This run uses the IHP SG13G2 PDK with a modified .lib file. The gates' delay, capacitance and power values were changed, so the results differ from those of the original IHP SG13G2. The other PDK files (.lef, .gds, wire RC) are unchanged.

===== config.mk =====
export PLATFORM = ihp-sg13g2
export DESIGN_NAME = vga_image_scaler
export DESIGN_NICKNAME = d
export VERILOG_FILES = /design/src/rtl/vga_image_scaler.sv
export SDC_FILE = /design/constraint.sdc
export NUM_CORES = 1
export LEC_CHECK = 0
export CAP_MARGIN = 25
export CORE_MARGIN = 24
export CORE_UTILIZATION = 58
export CTS_CLUSTER_SIZE = 5
export DETAILED_ROUTE_END_ITERATION = 10
export DONT_BUFFER_PORTS = 1
export LIB_FILES = /design/modified/sg13g2_stdcell_typ_1p20V_25C.lib
export PLACE_DENSITY = 0.78
export SYNTH_ARGS = -nofsm -noshare
export SYNTH_HDL_FRONTEND = slang
export SYNTH_SLANG_ARGS = --single-unit

===== constraint.sdc =====
create_clock -name CLK -period 1.9 [get_ports CLK]
set_clock_uncertainty 0.2 [all_clocks]
set_input_delay 0.19 -clock CLK [delete_from_list [all_inputs] [get_ports CLK]]
set_output_delay 0.19 -clock CLK [all_outputs]
set_load 0.005 [all_outputs]

===== src/rtl/vga_image_scaler.sv =====
// vga_image_scaler: VGA raster engine that scans a configurable timing grid,
// fetches pixels from NUM_IMG external image ROMs through a shared address,
// and places the selected (optionally power-of-two upscaled) image at a fixed
// offset inside the active area. RGB and syncs leave through the same
// two-stage pipeline, so they stay mutually aligned.
module vga_image_scaler #(
  parameter int          CLK_DIV    = 4,
  parameter int          H_SYNC     = 96,
  parameter int          H_BP       = 48,
  parameter int          H_ACT      = 640,
  parameter int          H_FP       = 16,
  parameter int          V_SYNC     = 2,
  parameter int          V_BP       = 33,
  parameter int          V_ACT      = 480,
  parameter int          V_FP       = 10,
  parameter int          IMG_W      = 320,
  parameter int          IMG_H      = 240,
  parameter int          SCALE_LOG2 = 0,
  parameter int          X_OFF      = 160,
  parameter int          Y_OFF      = 120,
  parameter int          NUM_IMG    = 3,
  parameter logic [11:0] BORDER_RGB = 12'hF00,
  parameter int          AW         = 17
) (
  input  logic                   CLK,
  input  logic                   init,
  input  logic [2:0]             num,
  output logic [AW-1:0]          addr,
  input  logic [12*NUM_IMG-1:0]  img_data,
  output logic [3:0]             red,
  output logic [3:0]             green,
  output logic [3:0]             blue,
  output logic                   H_sync,
  output logic                   V_sync,
  output logic                   de,
  output logic                   frame_start
);

  localparam int H_TOTAL = H_SYNC + H_BP + H_ACT + H_FP;
  localparam int V_TOTAL = V_SYNC + V_BP + V_ACT + V_FP;
  localparam int HW      = $clog2(H_TOTAL);
  localparam int VW      = $clog2(V_TOTAL);
  localparam int DW      = $clog2(CLK_DIV);

  // Boundaries widened to 32 bits so all compares share one width.
  localparam logic [31:0] H_SY  = 32'(H_SYNC);
  localparam logic [31:0] H_ST  = 32'(H_SYNC + H_BP);
  localparam logic [31:0] H_EN  = 32'(H_SYNC + H_BP + H_ACT);
  localparam logic [31:0] V_SY  = 32'(V_SYNC);
  localparam logic [31:0] V_ST  = 32'(V_SYNC + V_BP);
  localparam logic [31:0] V_EN  = 32'(V_SYNC + V_BP + V_ACT);
  localparam logic [31:0] X_LO  = 32'(X_OFF);
  localparam logic [31:0] X_HI  = 32'(X_OFF + (IMG_W << SCALE_LOG2));
  localparam logic [31:0] Y_LO  = 32'(Y_OFF);
  localparam logic [31:0] Y_HI  = 32'(Y_OFF + (IMG_H << SCALE_LOG2));
  localparam logic [31:0] IMG_W32 = 32'(IMG_W);

  logic [DW-1:0] div_q;
  logic          pix_ce;
  logic [HW-1:0] h_cnt_q;
  logic [VW-1:0] v_cnt_q;
  logic [2:0]    sel_q;
  logic [2:0]    sel_d;

  logic [31:0]   hx, vy, xp, yp, col, row;
  logic          act_h, act_v, act_d, win_d, first_d;
  logic [AW-1:0] addr_d;
  logic [11:0]   bank_pix;

  logic [AW-1:0] addr_q;
  logic          act_p1_q, win_p1_q, hs_p1_q, vs_p1_q, first_p1_q;
  logic [11:0]   rgb_p2_q;
  logic          de_p2_q, hs_p2_q, vs_p2_q, fs_q;

  assign pix_ce = (div_q == '0);

  // Pixel-clock divider; zero after reset so the first released cycle ticks.
  always_ff @(posedge CLK) begin
    if (init) begin
      div_q <= '0;
    end else if (div_q == DW'(CLK_DIV - 1)) begin
      div_q <= '0;
    end else begin
      div_q <= div_q + DW'(1);
    end
  end

  // Raster counters: h wraps every line, v advances on each h wrap.
  always_ff @(posedge CLK) begin
    if (init) begin
      h_cnt_q <= '0;
      v_cnt_q <= '0;
    end else if (pix_ce) begin
      if (h_cnt_q == HW'(H_TOTAL - 1)) begin
        h_cnt_q <= '0;
        if (v_cnt_q == VW'(V_TOTAL - 1)) begin
          v_cnt_q <= '0;
        end else begin
          v_cnt_q <= v_cnt_q + VW'(1);
        end
      end else begin
        h_cnt_q <= h_cnt_q + HW'(1);
      end
    end
  end

  // Out-of-range selections fall back to bank 0.
  assign sel_d = (32'(num) < 32'(NUM_IMG)) ? num : 3'd0;

  // Bank select only changes at the top of a frame so an image never tears.
  always_ff @(posedge CLK) begin
    if (init) begin
      sel_q <= 3'd0;
    end else if (pix_ce && (h_cnt_q == '0) && (v_cnt_q == '0)) begin
      sel_q <= sel_d;
    end
  end

  // Decode counter position into active/window flags and the ROM address.
  always_comb begin
    hx      = 32'(h_cnt_q);
    vy      = 32'(v_cnt_q);
    xp      = hx - H_ST;
    yp      = vy - V_ST;
    act_h   = (hx >= H_ST) && (hx < H_EN);
    act_v   = (vy >= V_ST) && (vy < V_EN);
    act_d   = act_h && act_v;
    // Requiring act_d clips the window to the active area.
    win_d   = act_d && (xp >= X_LO) && (xp < X_HI) && (yp >= Y_LO) && (yp < Y_HI);
    col     = (xp - X_LO) >> SCALE_LOG2;
    row     = (yp - Y_LO) >> SCALE_LOG2;
    addr_d  = AW'((row * IMG_W32) + col);
    first_d = act_d && (xp == 32'd0) && (yp == 32'd0);
  end

  // ---- stage 1: address and flags registered from the counters ----
  always_ff @(posedge CLK) begin
    if (init) begin
      addr_q     <= '0;
      act_p1_q   <= 1'b0;
      win_p1_q   <= 1'b0;
      hs_p1_q    <= 1'b1;
      vs_p1_q    <= 1'b1;
      first_p1_q <= 1'b0;
    end else if (pix_ce) begin
      act_p1_q   <= act_d;
      win_p1_q   <= win_d;
      hs_p1_q    <= (hx >= H_SY);
      vs_p1_q    <= (vy >= V_SY);
      first_p1_q <= first_d;
      // Outside the window the address holds, so clipped pixels are never fetched.
      if (win_d) begin
        addr_q <= addr_d;
      end
    end
  end

  // Pick the selected bank's word out of the concatenated ROM outputs.
  always_comb begin
    bank_pix = img_data[11:0];
    for (int k = 1; k < NUM_IMG; k++) begin
      if (sel_q == 3'(k)) begin
        bank_pix = img_data[12*k +: 12];
      end
    end
  end

  // ---- stage 2: colour from ROM data, flags forwarded ----
  always_ff @(posedge CLK) begin
    if (init) begin
      rgb_p2_q <= 12'h000;
      de_p2_q  <= 1'b0;
      hs_p2_q  <= 1'b1;
      vs_p2_q  <= 1'b1;
      fs_q     <= 1'b0;
    end else begin
      // frame_start lasts a single CLK, not a whole pixel.
      fs_q <= 1'b0;
      if (pix_ce) begin
        de_p2_q <= act_p1_q;
        hs_p2_q <= hs_p1_q;
        vs_p2_q <= vs_p1_q;
        fs_q    <= first_p1_q;
        if (win_p1_q) begin
          rgb_p2_q <= bank_pix;
        end else if (act_p1_q) begin
          rgb_p2_q <= BORDER_RGB;
        end else begin
          rgb_p2_q <= 12'h000;
        end
      end
    end
  end

  assign addr        = addr_q;
  assign red         = rgb_p2_q[11:8];
  assign green       = rgb_p2_q[7:4];
  assign blue        = rgb_p2_q[3:0];
  assign H_sync      = hs_p2_q;
  assign V_sync      = vs_p2_q;
  assign de          = de_p2_q;
  assign frame_start = fs_q;

endmodule


===== ihp-sg13g2_excerpts/config.mk =====
# Some lines of ihp-sg13g2/config.mk
# The design's config.mk overrides what is set with ?=.
export DONT_USE_CELLS += \
sg13g2_lgcp_1 \
sg13g2_sighold \
sg13g2_slgcp_1 \
sg13g2_dfrbp_2
export CORE_MARGIN ?= 17.5
export PLACE_DENSITY ?= 0.65
export MIN_ROUTING_LAYER    ?= Metal2
export MAX_ROUTING_LAYER    ?= Metal5

===== ihp-sg13g2_excerpts/tech.lef =====
# Some lines of ihp-sg13g2/lef/sg13g2_tech.lef
LAYER Metal1
  TYPE ROUTING ;
  DIRECTION HORIZONTAL ;
  PITCH 0.42 ;
  WIDTH 0.16 ;
END Metal1
LAYER Metal2
  TYPE ROUTING ;
  DIRECTION VERTICAL ;
  PITCH 0.48 ;
  WIDTH 0.20 ;
END Metal2
LAYER Metal3
  TYPE ROUTING ;
  DIRECTION HORIZONTAL ;
  PITCH 0.42 ;
  WIDTH 0.20 ;
END Metal3
LAYER Metal4
  TYPE ROUTING ;
  DIRECTION VERTICAL ;
  PITCH 0.48 ;
  WIDTH 0.20 ;
END Metal4
LAYER Metal5
  TYPE ROUTING ;
  DIRECTION HORIZONTAL ;
  PITCH 0.42 ;
  WIDTH 0.20 ;
END Metal5
# Some lines of ihp-sg13g2/lef/sg13g2_stdcell.lef
SITE CoreSite
  CLASS CORE ;
  SIZE 0.48 BY 3.78 ;
END CoreSite

===== ihp-sg13g2_excerpts/setRC.tcl =====
# Some lines of ihp-sg13g2/setRC.tcl
# kohm/um and pF/um, for estimates until the routed wires are extracted.
set_layer_rc -layer Metal2 -resistance 2.53519E-03 -capacitance 1.69121E-04
set_layer_rc -layer Metal3 -resistance 1.54329E-03 -capacitance 1.82832E-04
set_layer_rc -layer Metal4 -resistance 6.31424E-04 -capacitance 1.66454E-04
set_layer_rc -layer Metal5 -resistance 6.84051E-04 -capacitance 8.57431E-05
set_wire_rc -signal -resistance 2.07259E-03 -capacitance 1.73072E-04
set_wire_rc -clock -resistance 2.48603E-03 -capacitance 1.44812E-04

===== ihp-sg13g2_excerpts/modified/cells.lib =====
/* Modified .lib (not the original IHP SG13G2 values) */
/* An excerpt, not the whole library; the values are the modified ones that the flow read. Cells:
   for some kinds of gate, the type with the most total area after synthesis of run 1. It also
   covers part of the worst setup path after synthesis of run 1. Some of that path's arcs have their
   delay table, with only the index points near the path's slews and loads. Where several tables fit
   an arc's edges, the slowest sets its delay; tables that set no delay on this path are left out.
   Further tables are examples, with their first few index points only. Everything else is left out.
   */
/* /design/modified/sg13g2_stdcell_typ_1p20V_25C.lib (modified) */
library (sg13g2_stdcell_typ_1p20V_25C) {
  delay_model : table_lookup;
  capacitive_load_unit (1,pf);
  leakage_power_unit : "1pW";
  time_unit : "1ns";
  voltage_unit : "1V";
  input_threshold_pct_fall : 50;
  input_threshold_pct_rise : 50;
  nom_voltage : 1.2;
  output_threshold_pct_fall : 50;
  output_threshold_pct_rise : 50;
  slew_lower_threshold_pct_fall : 20;
  slew_lower_threshold_pct_rise : 20;
  slew_upper_threshold_pct_fall : 80;
  slew_upper_threshold_pct_rise : 80;
  power_lut_template (POWER_7x7ds1) {
    variable_1 : input_transition_time;
    variable_2 : total_output_net_capacitance;
  }
  lu_table_template (TIMING_DELAY_7x7ds1) {
    variable_1 : input_net_transition;
    variable_2 : total_output_net_capacitance;
  }
  power_lut_template (passive_POWER_7x1ds1) {
    variable_1 : input_transition_time;
  }
  cell (sg13g2_a21oi_1) {
    area : 9.072;
    cell_leakage_power : 81.2787;
    pin (Y) {
      direction : "output";
      function : "!((A1*A2)+B1)";
      internal_power () {
        related_pin : "B1";
        rise_power (POWER_7x7ds1) {
          index_1 ("0.0186, 0.0966, 0.174");
          index_2 ("0.001, 0.0234");
          values ( \
            "0.00262369, 0.00314717", \
            "0.00255414, 0.00285601", \
            "0.00273431, 0.00276645" \
          );
        }
      }
    }
    pin (A1) {
      direction : "input";
      capacitance : 0.00319476;
    }
    pin (A2) {
      direction : "input";
      capacitance : 0.00323246;
    }
    pin (B1) {
      direction : "input";
      capacitance : 0.00305099;
    }
  }
  cell (sg13g2_a21oi_2) {
    area : 14.5152;
    pin (Y) {
      direction : "output";
      function : "!((A1*A2)+B1)";
      timing () {
        related_pin : "A1";
        timing_sense : negative_unate;
        timing_type : combinational;
        cell_rise (TIMING_DELAY_7x7ds1) {
          index_1 ("0.0186, 0.0966, 0.174");
          index_2 ("0.001, 0.0468");
          values ( \
            "0.0529346, 0.221365", \
            "0.0834494, 0.261507", \
            "0.0994971, 0.295146" \
          );
        }
      }
    }
    pin (A1) {
      direction : "input";
      capacitance : 0.00616182;
    }
    pin (A2) {
      direction : "input";
      capacitance : 0.0064451;
    }
    pin (B1) {
      direction : "input";
      capacitance : 0.00597852;
    }
  }
  cell (sg13g2_and2_1) {
    area : 9.072;
    cell_leakage_power : 86.6943;
    pin (X) {
      direction : "output";
      function : "(A*B)";
    }
    pin (A) {
      direction : "input";
      capacitance : 0.00246628;
    }
    pin (B) {
      direction : "input";
      capacitance : 0.00246004;
    }
  }
  cell (sg13g2_and3_1) {
    area : 12.7008;
    pin (X) {
      direction : "output";
      function : "(A*B*C)";
      timing () {
        related_pin : "A";
        timing_sense : positive_unate;
        timing_type : combinational;
        cell_rise (TIMING_DELAY_7x7ds1) {
          index_1 ("0.174, 0.3294, 0.6408");
          index_2 ("0.001, 0.0234, 0.039");
          values ( \
            "0.114431, 0.175777, 0.210752", \
            "0.140979, 0.204154, 0.239195", \
            "0.178569, 0.247648, 0.282776" \
          );
        }
      }
    }
    pin (A) {
      direction : "input";
      capacitance : 0.00245965;
    }
    pin (B) {
      direction : "input";
      capacitance : 0.00243898;
    }
    pin (C) {
      direction : "input";
      capacitance : 0.00244681;
    }
  }
  cell (sg13g2_buf_1) {
    area : 7.2576;
    cell_leakage_power : 77.2219;
    pin (X) {
      direction : "output";
      function : "A";
    }
    pin (A) {
      direction : "input";
      capacitance : 0.00269343;
    }
  }
  cell (sg13g2_buf_8) {
    area : 23.5872;
    pin (X) {
      direction : "output";
      function : "A";
      timing () {
        related_pin : "A";
        timing_sense : positive_unate;
        timing_type : combinational;
        cell_rise (TIMING_DELAY_7x7ds1) {
          index_1 ("0.0186, 0.0966, 0.174");
          index_2 ("0.001, 0.1872, 0.312");
          values ( \
            "0.0508421, 0.117127, 0.157046", \
            "0.0852474, 0.152602, 0.192386", \
            "0.107631, 0.176773, 0.216471" \
          );
        }
      }
    }
    pin (A) {
      direction : "input";
      capacitance : 0.0101933;
    }
  }
  cell (sg13g2_dfrbpq_1) {
    area : 48.9888;
    cell_leakage_power : 587.093;
    pin (Q) {
      direction : "output";
      function : "IQ";
      timing () {
        related_pin : "CLK";
        timing_sense : non_unate;
        timing_type : rising_edge;
        cell_rise (TIMING_DELAY_7x7ds1) {
          index_1 ("0.0186, 0.0966");
          index_2 ("0.001, 0.0234");
          values ( \
            "0.123486, 0.175029", \
            "0.153168, 0.205165" \
          );
        }
      }
    }
    pin (CLK) {
      direction : "input";
      capacitance : 0.0034898;
      internal_power () {
        rise_power (passive_POWER_7x1ds1) {
          index_1 ("0.0186, 0.0966, 0.174");
          values ( \
            "0.0148027, 0.0142851, 0.0143204" \
          );
        }
      }
    }
    pin (D) {
      direction : "input";
      capacitance : 0.00178872;
    }
    pin (RESET_B) {
      direction : "input";
      capacitance : 0.00640919;
    }
    ff (IQ,IQN) {
      clear : "RESET_B'";
      clocked_on : "CLK";
      next_state : "D";
    }
  }
  cell (sg13g2_inv_1) {
    area : 5.4432;
    cell_leakage_power : 56.0728;
    pin (Y) {
      direction : "output";
      function : "!(A)";
      timing () {
        related_pin : "A";
        timing_sense : negative_unate;
        timing_type : combinational;
        cell_rise (TIMING_DELAY_7x7ds1) {
          index_1 ("0.0186, 0.0966");
          index_2 ("0.001, 0.0234, 0.039");
          values ( \
            "0.024472, 0.101027, 0.152483", \
            "0.0474017, 0.151581, 0.205087" \
          );
        }
      }
    }
    pin (A) {
      direction : "input";
      capacitance : 0.0031542;
    }
  }
  cell (sg13g2_mux2_1) {
    area : 18.144;
    cell_leakage_power : 317.777;
    pin (X) {
      direction : "output";
      function : "(!S*A0)+(S*A1)";
      timing () {
        related_pin : "A1";
        timing_sense : positive_unate;
        timing_type : combinational;
        cell_rise (TIMING_DELAY_7x7ds1) {
          index_1 ("0.0186, 0.0966, 0.174");
          index_2 ("0.001, 0.0234, 0.039");
          values ( \
            "0.0961704, 0.191337, 0.248067", \
            "0.138944, 0.236237, 0.293171", \
            "0.167623, 0.2682, 0.325312" \
          );
        }
      }
    }
    pin (A0) {
      direction : "input";
      capacitance : 0.00264152;
    }
    pin (A1) {
      direction : "input";
      capacitance : 0.00274038;
    }
    pin (S) {
      direction : "input";
      capacitance : 0.00479779;
    }
  }
  cell (sg13g2_nand2_1) {
    area : 7.2576;
    cell_leakage_power : 106.432;
    pin (Y) {
      direction : "output";
      function : "!(A*B)";
    }
    pin (A) {
      direction : "input";
      capacitance : 0.00386715;
    }
    pin (B) {
      direction : "input";
      capacitance : 0.00399068;
    }
  }
  cell (sg13g2_nand2_2) {
    area : 10.8864;
    pin (Y) {
      direction : "output";
      function : "!(A*B)";
      timing () {
        related_pin : "A";
        timing_sense : negative_unate;
        timing_type : combinational;
        cell_fall (TIMING_DELAY_7x7ds1) {
          index_1 ("0.0186, 0.0966");
          index_2 ("0.001, 0.0468");
          values ( \
            "0.0316453, 0.146475", \
            "0.0554772, 0.193669" \
          );
        }
      }
    }
    pin (A) {
      direction : "input";
      capacitance : 0.00749277;
    }
    pin (B) {
      direction : "input";
      capacitance : 0.00765559;
    }
  }
  cell (sg13g2_nor2_1) {
    area : 7.2576;
    cell_leakage_power : 67.9973;
    pin (Y) {
      direction : "output";
      function : "!(A+B)";
      timing () {
        related_pin : "A";
        timing_sense : negative_unate;
        timing_type : combinational;
        cell_rise (TIMING_DELAY_7x7ds1) {
          index_1 ("0.0186, 0.0966");
          index_2 ("0.001, 0.0234, 0.039");
          values ( \
            "0.0436258, 0.179834, 0.273204", \
            "0.068235, 0.212202, 0.305886" \
          );
        }
      }
    }
    pin (A) {
      direction : "input";
      capacitance : 0.00316231;
    }
    pin (B) {
      direction : "input";
      capacitance : 0.00303582;
    }
  }
  cell (sg13g2_o21ai_1) {
    area : 9.072;
    cell_leakage_power : 163.366;
    pin (Y) {
      direction : "output";
      function : "!((A1+A2)*B1)";
      timing () {
        related_pin : "A1";
        timing_sense : negative_unate;
        timing_type : combinational;
        cell_rise (TIMING_DELAY_7x7ds1) {
          index_1 ("0.0186, 0.0966");
          index_2 ("0.001, 0.0234, 0.039");
          values ( \
            "0.0969202, 0.324259, 0.479927", \
            "0.138255, 0.371246, 0.527324" \
          );
        }
      }
    }
    pin (A1) {
      direction : "input";
      capacitance : 0.003911;
    }
    pin (A2) {
      direction : "input";
      capacitance : 0.0038751;
    }
    pin (B1) {
      direction : "input";
      capacitance : 0.00372317;
    }
  }
  cell (sg13g2_or2_1) {
    area : 9.072;
    cell_leakage_power : 111.448;
    pin (X) {
      direction : "output";
      function : "(A+B)";
    }
    pin (A) {
      direction : "input";
      capacitance : 0.00278969;
    }
    pin (B) {
      direction : "input";
      capacitance : 0.00259575;
    }
  }
  cell (sg13g2_or4_1) {
    area : 14.5152;
    pin (X) {
      direction : "output";
      function : "(A+B+C+D)";
      timing () {
        related_pin : "C";
        timing_sense : positive_unate;
        timing_type : combinational;
        cell_fall (TIMING_DELAY_7x7ds1) {
          index_1 ("0.0186, 0.0966");
          index_2 ("0.001, 0.0234");
          values ( \
            "0.166238, 0.252877", \
            "0.191865, 0.279143" \
          );
        }
      }
    }
    pin (A) {
      direction : "input";
      capacitance : 0.00292427;
    }
    pin (B) {
      direction : "input";
      capacitance : 0.00282178;
    }
    pin (C) {
      direction : "input";
      capacitance : 0.00278476;
    }
    pin (D) {
      direction : "input";
      capacitance : 0.00269199;
    }
  }
  cell (sg13g2_tiehi) {
    area : 7.2576;
    cell_leakage_power : 73.7439;
    pin (L_HI) {
      direction : "output";
      function : "1";
    }
  }
  cell (sg13g2_xnor2_1) {
    area : 14.5152;
    cell_leakage_power : 194.767;
    pin (Y) {
      direction : "output";
      function : "!(A^B)";
      timing () {
        related_pin : "B";
        timing_sense : positive_unate;
        timing_type : combinational;
        when : "A";
        cell_rise (TIMING_DELAY_7x7ds1) {
          index_1 ("0.0186, 0.0966");
          index_2 ("0.001, 0.0234");
          values ( \
            "0.077602, 0.153781", \
            "0.114377, 0.192275" \
          );
        }
      }
      internal_power () {
        related_pin : "B";
        rise_power (POWER_7x7ds1) {
          index_1 ("0.0186, 0.0966, 0.174");
          index_2 ("0.001, 0.0234, 0.039");
          values ( \
            "0.00978423, 0.00974357, 0.00952159", \
            "0.00936949, 0.0095634, 0.00951628", \
            "0.00937635, 0.00958054, 0.00951291" \
          );
        }
      }
    }
    pin (A) {
      direction : "input";
      capacitance : 0.00494718;
    }
    pin (B) {
      direction : "input";
      capacitance : 0.00447771;
    }
  }
}

Results with the modified .lib:
Use of the excerpt's cells after synthesis of run 1.
Instances and area: dfrbpq_1 (count 62, area 3037.3 um2); a21oi_1 (count 57, area 517.1 um2); xnor2_1 (count 35, area 508.0 um2); o21ai_1 (count 54, area 489.9 um2); nand2_1 (count 64, area 464.5 um2); nor2_1 (count 64, area 464.5 um2); mux2_1 (count 21, area 381.0 um2); buf_1 (count 28, area 203.2 um2); buf_8 (count 7, area 165.1 um2); and2_1 (count 16, area 145.2 um2); inv_1 (count 17, area 92.5 um2); or2_1 (count 8, area 72.6 um2); and3_1 (count 4, area 50.8 um2); or4_1 (count 3, area 43.5 um2); a21oi_2 (count 2, area 29.0 um2); nand2_2 (count 2, area 21.8 um2); tiehi (count 1, area 7.3 um2); types not in the excerpt (21) (count 181, area 2029.5 um2); all cells (count 626, area 8722.8 um2).

Slew, load and delay along the worst setup path after synthesis of run 1. Ideal clock, no wire load.

Path kind: register to register. Launch clock arrival: 0.0000 ns.

Arc by arc: dfrbpq_1 (arc CLK -> Q, edges rise -> rise, input transition 0.0000 ns, fanout 1, load 0.0046 pF, cell delay 0.1247 ns, arrival at the output 0.1247 ns); buf_4 (arc A -> X, edges rise -> rise, input transition 0.0244 ns, fanout 7, load 0.0294 pF, cell delay 0.0885 ns, arrival at the output 0.2131 ns); nand2_2 (arc A -> Y, edges rise -> fall, input transition 0.0421 ns, fanout 4, load 0.0155 pF, cell delay 0.0775 ns, arrival at the output 0.2906 ns); a21oi_2 (arc A1 -> Y, edges fall -> rise, input transition 0.0696 ns, fanout 5, load 0.0185 pF, cell delay 0.1397 ns, arrival at the output 0.4303 ns); mux2_1 (arc S -> X, edges rise -> fall, input transition 0.1326 ns, fanout 1, load 0.0027 pF, cell delay 0.2431 ns, arrival at the output 0.6734 ns); or4_1 (arc C -> X, edges fall -> fall, input transition 0.0456 ns, fanout 1, load 0.0032 pF, cell delay 0.1837 ns, arrival at the output 0.8571 ns); a22oi_1 (arc A2 -> Y, edges fall -> rise, input transition 0.0434 ns, fanout 5, load 0.0189 pF, cell delay 0.2185 ns, arrival at the output 1.0756 ns); and3_1 (arc A -> X, edges rise -> rise, input transition 0.2452 ns, fanout 1, load 0.0104 pF, cell delay 0.1526 ns, arrival at the output 1.2282 ns); buf_8 (arc A -> X, edges rise -> rise, input transition 0.0516 ns, fanout 4, load 0.0141 pF, cell delay 0.0701 ns, arrival at the output 1.2983 ns); and4_1 (arc D -> X, edges rise -> rise, input transition 0.0202 ns, fanout 1, load 0.0028 pF, cell delay 0.1160 ns, arrival at the output 1.4143 ns); mux2_1 (arc A1 -> X, edges rise -> rise, input transition 0.0328 ns, fanout 1, load 0.0045 pF, cell delay 0.1189 ns, arrival at the output 1.5332 ns); xnor2_1 (arc B -> Y, edges rise -> rise, input transition 0.0492 ns, fanout 1, load 0.0029 pF, cell delay 0.0985 ns, arrival at the output 1.6316 ns); a21o_1 (arc A1 -> X, edges rise -> rise, input transition 0.0682 ns, fanout 1, load 0.0018 pF, cell delay 0.1315 ns, arrival at the output 1.7631 ns).

Arrival: 1.7631 ns. Data required time: 1.6059 ns. Setup slack: -0.1572 ns.

Results with the modified .lib:
==> results.md, run 1 <==
- Run status: finished with violations
- Failing checks: hold timing, fanout limit, setup timing
- Mapped Cells: 626
- Multiplexer share of the synthesized area: 0.0460
- Fillers: 584
- Die ar.: 29,100 sq um
- Clock network fraction of design power: 0.356
- Post-detailed-placement cell area: 9930 sq um
- Die W: 171 microns
- Initial Util: 0.608
- Initial antenna violation count: 0
- Final max-slew violation count: 0
- Min Tclk post-route: 2.11 ns
- IO Port Bufs: 0
- Htree depth: 4
- Ys flop type: dfrbpq_1
- Layout Nets: 933
- Unique masters post-synth: 38
- Slew margin rel.: 0.874
- Switching share of power: 0.153
- Combinational family with the most area after synthesis: simple AND/OR/NAND/NOR gates
- Post-synthesis xor/xnor area fraction: 0.0782
- DP HPWL: 15,600 microns
- CTS sink count: 62
- Clock latency on the worst-skew pair: 0.32 ns
- Placer Congestion: 0.628
- Max Fclk: 0.474 GHz
- Max cap viols: 0
- Setup crit start kind: register
- Final Cycle Share: 1.11
- Cell count after placement: 812
- Leak: 287 nW
- Clk buf depth: 2
- Seq pwr share: 0.594
- I/O pins: 74
- Final Non-Filler Cells: 905
- Logic pwr share: 0.050
- Sequential-to-total area share from yosys stat: 0.348
- Number of global-route vias before repair: 5,125
- Worst hold margin: -0.268 ns
- CP endpoint: addr[14]
- Post-synthesis compound-gate area fraction: 0.174
- Vias/cell: 6.13
- Final setup fails: 17
- CTS Buf Count: 17
- GR Overflow Total: 0
- DRT antenna net count: 0
- Setup WS post-layout: -0.209 ns
- Final hold violation count: 27
- Syn. warnings: 1
- Worst Hold Class: primary input to register
- Reg-to-Reg End: addr[14]
- TritonCTS clock tree: built
- CP arrival: 2.13 ns
- Fin area: 11,400 sq um
- Vias: 5,547
- Max Fanout on Critical Path: 5
- First DRT Iteration DRCs: 550
- Placeable Area: 14,300 sq um
- Largest net degree at the start of global routing: 49
- Synthesized area: 8720 sq um
- Hold wc startpoint: init
- NetSw: 0.625 mW
- Leading post-synthesis cells by cell area: dfrbpq_1 (35%), a21oi_1 (5.9%), xnor2_1 (5.8%)
- # hold bufs at CTS: 22
- Root Buffer: buf_4
- RSZ-0062 raised after global routing: yes
- Drt pass-1 iters: 5
- Cell taking the most area after synthesis: dfrbpq_1
- Int Power: 3.46 mW
- Post-synthesis simple-gate area fraction: 0.264
- Worst Setup End Kind: register
- First-pass GRT wire length: 33,400 microns
- CP Class: register to register
- Area added between synthesis and finish: 30.7%
- # DRC: 0
- Max-fanout violation count: 1
- Drt wl/cell: 24.3 microns
- Commonest cells post-synth: nand2_1 (64), nor2_1 (64), dfrbpq_1 (62)
- Clock Pin Slew Worst Setup and Hold Paths: 0.03 ns
- Reg2reg setup slack: -0.21 ns
- Setup crit start: v_cnt_q[1]
- Total GRT Usage: 0.0988
- Yosys top cell area share: 0.348
- Worst path required time: 1.92 ns
- Syn_area_per_cell: 13.9 sq um
- Share of post-route cells with drive strength above 1: 0.139
- Power Dens Cells: 358 nW/um^2
- Reg2reg path depth: 13
- Reg2Reg Launch Point: v_cnt_q[1]
- Tightest Pin Transition: 0.315 ns
- Hold path depth: 1
- DIE HEIGHT: 171 microns
- FP Rows: 31
- Yosys reg bits: 62
- Tapcell Cnt: 0
- # diodes: 0
- Max IR drop VDD: 0.0168 V
- Post-Route WL: 22,000 microns
[stage by stage]
stage / worst slack [ns] / utilization / TNS [ns] / power (mW)
after floorplan: -0.144 / - / -0.236 / 2.58
final: -0.209 / 0.795 / -2.30 / 4.08
after detailed placement: -0.251 / 0.693 / -3.43 / 2.62
after CTS: -0.137 / 0.780 / -1.06 / 4.06
after global routing: -0.387 / 0.795 / -4.59 / 4.17
after global placement: -0.179 / 0.693 / -2.45 / 2.61
[critical path, stage by stage (launching register included)]
cell      delay (ns)
dfrbpq_2        0.17
buf_8           0.08
nand3b_1        0.16
buf_1           0.10
a21o_1          0.19
a22oi_1         0.12
a22oi_1         0.12
a22oi_1         0.23
buf_2           0.14
nor2_2          0.05
nand3_1         0.09
a21o_1          0.16
nand3_1         0.10
a21oi_1         0.10
[registers in the layout (all words and copies together) (netlist names), 2 cells and up]
| register | flops |
|---|---|
| v_cnt_q | 10 |
| addr | 17 |
| sel_q | 2 |
| rgb_p2_q | 12 |
| div_q | 2 |
| h_cnt_q | 10 |
[cell type report]
| type | count | area (sq um) | area share |
|---|---|---|---|
| Multi-Input combinational cell | 488 | 5090 | 0.446 |
| Tie cell | 62 | 450 | 0.0395 |
| Sequential cell | 62 | 3050 | 0.267 |
| Inverter | 18 | 102 | 0.00891 |
| Clock buffer | 30 | 486 | 0.0426 |
| Timing Repair Buffer | 243 | 2210 | 0.194 |
| Clock inverter | 2 | 10.9 | 0.000955 |
[placed cells by master (no fill, tap or decap), types with 4 or more instances in the layout]
cell type	synthesis	layout
and2_1	16	16
o21ai_1	54	54
tiehi	1	62
nand2_2	2	13
buf_8	7	24
xor2_1	12	12
dlygate4sd3_1	0	21
nand3_1	26	26
dfrbpq_2	0	7
nor4_1	7	5
a22oi_1	22	22
or2_1	8	8
buf_2	8	39
nor2_1	64	60
nand4_1	8	8
a21oi_2	2	11
a21o_1	12	11
a221oi_1	6	6
nor3_2	1	8
nor2_2	1	5
nand3b_1	4	4
a21oi_1	57	48
inv_1	17	18
nand2_1	64	53
buf_4	13	9
nor2b_1	18	17
xnor2_1	35	35
mux2_1	21	21
nand2b_1	7	6
buf_1	28	180
nor3_1	26	19
dfrbpq_1	62	55
[per-layer routing]
layer / track usage / wire length, microns / vias to the layer above
Metal2: 0.276 / 11600 / 2499
Metal5: 0 / 41 / -
Metal1: - / - / 2690
Metal3: 0.133 / 8320 / 348
Metal4: 0.00357 / 1970 / 10
[worst min-delay path by stage]
stage | end
final | sel_q[1]
after global routing | sel_q[1]
after CTS | sel_q[1]
after detailed placement | frame_start
after global placement | frame_start
after floorplan | frame_start
[cell families (layout without fill, tap and decap cells)]
group           after synthesis  in the layout
simple gates                266            266
xor+xnor                     47             47
compound gates              153            153
buf+inv                      75            293
mux                          22             22
flops                        62             62
other cells                   1             62
[power groups by stage]
stage / clock (mW) / combinational [mW] / sequential, mW
after floorplan: 0 / 0.138 / 2.44
after global placement: 0 / 0.165 / 2.44
after detailed placement: 0 / 0.170 / 2.45
after CTS: 1.45 / 0.191 / 2.42
after global routing: 1.52 / 0.220 / 2.43
final: 1.45 / 0.203 / 2.42
[repair_timing]
item | CTS | global route
setup endpoints to repair | 18 | 31
resized for setup | 41 | 37
pin swaps | 41 | 38
setup buffers | 31 | 12
hold endpoints to repair | 50 | 25
Note: power is estimated with default switching activity, not from simulation.
==> run 2: changes to the inputs <==
--- a/config.mk
+++ b/config.mk
@@ -5,6 +5,7 @@
 export SDC_FILE = /design/constraint.sdc
 export NUM_CORES = 1
 export LEC_CHECK = 0
+export ABC_AREA = 1
 export CAP_MARGIN = 25
 export CORE_MARGIN = 24
 export CORE_UTILIZATION = 58
@@ -12,7 +13,7 @@
 export DETAILED_ROUTE_END_ITERATION = 10
 export DONT_BUFFER_PORTS = 1
 export LIB_FILES = /design/modified/sg13g2_stdcell_typ_1p20V_25C.lib
-export PLACE_DENSITY = 0.78
+export PLACE_DENSITY = 0.76
 export SYNTH_ARGS = -nofsm -noshare
 export SYNTH_HDL_FRONTEND = slang
 export SYNTH_SLANG_ARGS = --single-unit
==> constraint.sdc (replaced) <==
create_clock -name CLK -period 2.2 [get_ports CLK]
set_clock_uncertainty 0.2 [all_clocks]
set_input_delay 0.22 -clock CLK [delete_from_list [all_inputs] [get_ports CLK]]
set_output_delay 0.22 -clock CLK [all_outputs]
set_load 0.005 [all_outputs]
Results with the modified .lib:
==> run 2 against run 1 <==
Net effect:
- maximum frequency down 19%
- largest cell class unchanged
- clock-buffer cell count down 13
- clock power fell by 23%
- final area down 10%
- hold slack gained 0.28 ns
- critical endpoint is now addr[16]
- the flow finishes with violations (fanout limit, setup timing)
- highest routed layer unchanged
- worst setup slack got worse by 0.19 ns
==> results.md, run 2 <==
- DRT antenna net count: 0
- Layout Nets: 904
- Yosys top cell area share: 0.393
- Initial Util: 0.612
- Placer Congestion: 0.536
- DR WL Metal3: 7010 microns
- DP HPWL: 12,900 microns
- Post-synthesis xor/xnor area fraction: 0.0582
- Final Cycle Share: 1.18
- Cell count after placement: 783
- Max Fanout on Critical Path: 4
- Post-Route WL: 17,800 microns
- Reg2reg path depth: 21
- Post-synthesis compound-gate area fraction: 0.0833
- Setup crit start kind: register
- Setup TNS: -1.15 ns
- CP arrival: 2.62 ns
- Run status: finished with violations
- Largest net degree at the start of global routing: 44
- Tapcell Cnt: 0
- Clock Pin Slew Worst Setup and Hold Paths: 0.03 ns
- Max IR drop VDD: 0.00526 V
- Worst Setup End Kind: register
- Clock network fraction of design power: 0.324
- Combinational family with the most area after synthesis: simple AND/OR/NAND/NOR gates
- Sequential-to-total area share from yosys stat: 0.393
- Vias/cell: 5.46
- CTS sink count: 62
- Seq pwr share: 0.615
- Syn. warnings: 1
- DIE HEIGHT: 163 microns
- CTS Buf Count: 17
- NetSw: 0.510 mW
- Worst path required time: 2.22 ns
- Logic pwr share: 0.061
- Final Non-Filler Cells: 863
- IO Port Bufs: 0
- Hold path depth: 5
- Worst Hold Class: primary input to register
- Total power: 3.42 mW
- Synthesized area: 7730 sq um
- # DRC: 0
- Root Buffer: buf_4
- Clk buf depth: 2
- Switching share of power: 0.149
- Commonest non-fill, non-tap cell in the layout: buf_1
- Htree depth: 4
- Die W: 163 microns
- Cell taking the most area after synthesis: dfrbpq_1
- GR Overflow Total: 0
- Area added between synthesis and finish: 32.8%
- Commonest cells post-synth: nor2_1 (142), nor3_1 (70), inv_1 (63)
- I/O pins: 74
- Mapped Cells: 608
- Routed Metal4 length: 1000 microns
- Max-fanout violation count: 1
- Power Dens Cells: 333 nW/um^2
- First-pass GRT wire length: 26,700 microns
- Core Util, Final: 0.813
- Total GRT Usage: 0.0869
- Die ar.: 26,700 sq um
- # diodes: 0
- Post-synthesis simple-gate area fraction: 0.399
- Final hold violation count: 0
- Slew margin rel.: 0.894
- Drt wl/cell: 20.6 microns
- Leading post-synthesis cells by cell area: dfrbpq_1 (39%), nor2_1 (13%), nor3_1 (8.2%)
- Most frequent cell after synthesis: nor2_1
- Multiplexer share of the synthesized area: 0
- Place WS: -0.400 ns
- Int Power: 2.91 mW
- Drt pass-1 iters: 4
- Initial antenna violation count: 0
- WL Metal2: 9730 microns
- Placeable Area: 12,600 sq um
- Tightest Pin Transition: 0.266 ns
- Number of global-route vias before repair: 4,443
- Ys flop type: dfrbpq_1
- Commonest cells after routing, fill and taps aside: buf_1 (166), nor2_1 (109), nor3_1 (64), tiehi (62), inv_1 (62)
- Share of post-route cells with drive strength above 1: 0.140
- Yosys reg bits: 62
- Final max-slew violation count: 0
- Leak: 222 nW
- Clock latency on the worst-skew pair: 0.32 ns
- RSZ-0062 raised after global routing: yes
- FP Rows: 29
- TritonCTS clock tree: built
- CP Class: register to register
- Final setup fails: 4
- First DRT Iteration DRCs: 279
- Max reg flops: 17
- Syn_area_per_cell: 12.7 sq um
- Min Tclk post-route: 2.60 ns
- Unique masters post-synth: 29
- Fillers: 517
- Highest routed layer: Metal5
- Failing checks: fanout limit, setup timing
- Max Fclk: 0.385 GHz
- Setup WS post-layout: -0.399 ns
- Max cap viols: 0
- Vias: 4,711
run 2: power groups by stage:
| stage | Sequential, mW | Combinational (mW) | Clock (mW) |
|---|---|---|---|
| after floorplan | 2.12 | 0.132 | 0 |
| after global placement | 2.12 | 0.154 | 0 |
| after detailed placement | 2.12 | 0.160 | 0 |
| after CTS | 2.10 | 0.195 | 1.11 |
| after global routing | 2.11 | 0.230 | 1.17 |
| final | 2.10 | 0.209 | 1.11 |
run 2: cell type report:
type                       instances  area (sq um)  share of cell area
inverter                          65           363              0.0354
clock inverter                     2          10.9             0.00106
timing repair buffer             195          1620               0.158
multi-input combinational        460          4390               0.428
sequential                        62          3040               0.297
tie                               62           450              0.0438
clock buffer                      17           392              0.0382
run 2: cells by family after synthesis:
family	Yosys count
XOR/XNOR	31
other	1
AO/OA/AOI/OAI	65
buffers and inverters	85
flip-flops	62
AND/OR/NAND/NOR	364
run 2: layer usage:
| metal | up-vias | global-route usage |
|---|---|---|
| Metal1 | 2450 | - |
| Metal2 | 2057 | 0.236 |
| Metal3 | 202 | 0.124 |
| Metal4 | 2 | 0 |
| Metal5 | - | 0 |
run 2: metrics by stage:
step	instance area (sq um)	hold WS, ns
floorplan	8180	0.000671
global placement	9030	0.00905
detailed placement	9030	0.0139
CTS	9870	0.00401
global route	10300	0.0113
finish	10300	0.0144
run 2: final timing paths:
kind | from | to | slack [ns]
max | v_cnt_q[2] | addr[16] | -0.40
min | img_data[19] | rgb_p2_q[7] | 0.01
min reg2reg | div_q[0] | div_q[0] | 0.02
max reg2reg | v_cnt_q[2] | addr[16] | -0.40
run 2: critical path, stage by stage, from the launching register on:
cell and delay (ns):
dfrbpq_1 0.15, nor2_2 0.10, nand2_2 0.08, nor2_2 0.09, nor2_1 0.07, nor2_2 0.10, nand2_2 0.10, nor2_2 0.11
xnor2_1 0.15, xnor2_1 0.17, xor2_1 0.18, nor2b_2 0.18, nor2b_2 0.06, nor2b_2 0.10, buf_1 0.10, nor3_2 0.05
nor2_2 0.09, nand2_1 0.08, nor2_2 0.09, nor3_2 0.05, nor3_2 0.13, nor2b_2 0.05
run 2: what timing repair did:
| action | 4_1_cts | 5_1_grt |
|---|---|---|
| endpoints found under the setup margin | 5 | 21 |
| hold buffers | 17 | 0 |
| setup buffers | 17 | 20 |
| resized for setup | 10 | 50 |
| cloned | 0 | 0 |
| pin swaps | 16 | 28 |
| hold endpoints to repair | 48 | 0 |
==> run 3: changes to the inputs <==
--- a/config.mk
+++ b/config.mk
@@ -13,7 +13,7 @@
 export DETAILED_ROUTE_END_ITERATION = 10
 export DONT_BUFFER_PORTS = 1
 export LIB_FILES = /design/modified/sg13g2_stdcell_typ_1p20V_25C.lib
-export PLACE_DENSITY = 0.76
+export PLACE_DENSITY = 0.85
 export SYNTH_ARGS = -nofsm -noshare
 export SYNTH_HDL_FRONTEND = slang
 export SYNTH_SLANG_ARGS = --single-unit
Results with the modified .lib:
==> run 3 against run 2 <==
Net effect:
- the flow still finishes with violations (fanout limit, setup timing)
- flip-flop and latch count did not move
- via count is 23% higher
- largest power group unchanged
- wire length rose by 42%
- critical path type unchanged
- highest routed layer unchanged
- critical path depth increased by 5
- core utilization up 2.5 points
- maximum frequency down 8.0%
==> results.md, run 3 (synthesized netlist as in run 2, its figures left out) <==
- Final hold violation count: 0
- Number of global-route vias before repair: 4,813
- Setup crit start kind: register
- Root Buffer: buf_4
- IO Port Bufs: 0
- Commonest cells after routing, fill and taps aside: buf_1 (158), nor2_1 (109), tiehi (62), inv_1 (60), dfrbpq_1 (58)
- Clk buf depth: 2
- Hold path depth: 1
- Failing checks: fanout limit, setup timing
- Max-fanout violation count: 1
- DRT antenna net count: 0
- Setup WS post-layout: -0.625 ns
- Hold wc startpoint: div_q[0]
- Max Fanout on Critical Path: 4
- CP Class: register to register
- Share of post-route cells with drive strength above 1: 0.163
- Cell mode on critical path: nor2_2
- Reg2Reg Launch Point: v_cnt_q[3]
- Core Util, Final: 0.838
- Post-Route WL: 25,300 microns
- Run status: finished with violations
- TritonCTS clock tree: built
- Layout Nets: 916
- Leak: 233 nW
- Tapcell Cnt: 0
- Min Tclk post-route: 2.82 ns
- CTS Buf Count: 17
- Seq pwr share: 0.607
- Max stage delay on crit path: 0.17 ns
- Largest net degree at the start of global routing: 33
- Total GRT Usage: 0.103
- Worst hold margin: 0.0442 ns
- FP Rows: 29
- Worst Hold Class: register to register
- First-pass GRT wire length: 31,500 microns
- Drt wl/cell: 28.9 microns
- Final max-slew violation count: 0
- Final setup fails: 12
- Worst Setup End Kind: register
- Vias: 5,794
- Int Power: 2.91 mW
- Max IR drop VDD: 0.00544 V
- I/O pins: 74
- Drt pass-1 iters: 6
- Htree depth: 4
- Clock latency on the worst-skew pair: 0.33 ns
- Slew margin rel.: 0.869
- First DRT Iteration DRCs: 582
- Initial Util: 0.612
- Place WS: -0.411 ns
- Max cap viols: 0
- Commonest non-fill, non-tap cell in the layout: buf_1
- Switching share of power: 0.160
- DIE HEIGHT: 163 microns
- NetSw: 0.557 mW
- RSZ-0062 raised after global routing: yes
- DP HPWL: 13,400 microns
- Placeable Area: 12,600 sq um
- Clock Pin Slew Worst Setup and Hold Paths: 0.03 ns
- CP arrival: 2.84 ns
- CP max stage cell: nor3_2
- Vias/cell: 6.62
- # DRC: 0
- CTS sink count: 62
- GR Overflow Total: 0
- Final Cycle Share: 1.28
- Clock network fraction of design power: 0.326
- Max reg flops: 17
- Initial antenna violation count: 0
- Die W: 163 microns
- Logic pwr share: 0.067
- Tightest Pin Transition: 0.328 ns
- Max Fclk: 0.354 GHz
- # diodes: 0
- Worst path required time: 2.21 ns
- Setup crit start: v_cnt_q[3]
- Reg2reg path depth: 26
- Area added between synthesis and finish: 36.9%
- Die ar.: 26,700 sq um
- Placer Congestion: 0.523
- Power Dens Cells: 328 nW/um^2
-- run 3: power by group through the flow --
stage / clock [mW] / sequential (mW) / combinational (mW)
finish: 1.13 / 2.11 / 0.232
detailed placement: 0 / 2.12 / 0.160
global placement: 0 / 2.12 / 0.152
floorplan: 0 / 2.12 / 0.132
global route: 1.18 / 2.11 / 0.249
CTS: 1.11 / 2.10 / 0.197
-- run 3: final timing paths --
check,slack (ns),endpoint
worst min register to register,0.04,div_q[0]
worst max register to register,-0.62,addr[15]
worst min-delay path,0.04,div_q[0]
worst max-delay path,-0.62,addr[15]
-- run 3: repair_timing --
action                                  in CTS  in global routing
gates resized for setup                     22                 57
endpoints found under the setup margin       9                 27
setup buffers                               22                 19
pin swaps                                   30                 34
gates cloned                                 0                  0
hold buffers                                32                  0
endpoints found under the hold margin       48                  0
-- run 3: critical path, delay by kind of cell, from the launching register on --
family          cells  cell delay, ns
flops               1            0.15
compound gates      2            0.16
simple gates       22            1.99
buf+inv             2            0.20
-- run 3: final cells by class --
class                   count  area, sq um
clock inverters             2         10.9
inverters                  65          370
clock buffers              17          392
flip-flops and latches     62         3040
tie cells                  62          450
multi-input cells         460         4470
fillers                   370         2040
repair buffers            207         1840
-- run 3: layer usage --
layer   routed length (microns)  global-route usage  share of wire  vias to the layer above
Metal1                        -                   -              -                     2462
Metal2                    11700               0.289           0.46                     2642
Metal3                     8640               0.131           0.34                      668
Metal4                     4850              0.0113           0.19                       22
Metal5                       69                   0         0.0027                        -
-- run 3: stage by stage --
stage          instances  total power [mW]  TNS [ns]  cell area [sq um]
2_1_floorplan        669              2.25    -0.425               8180
3_3_place_gp         783              2.27    -0.553               9030
3_5_place_dp         783              2.28     -1.42               9030
4_1_cts              855              3.41    -0.965              10200
5_1_grt              875              3.54     -5.26              10600
6_report             875              3.47     -2.75              10600
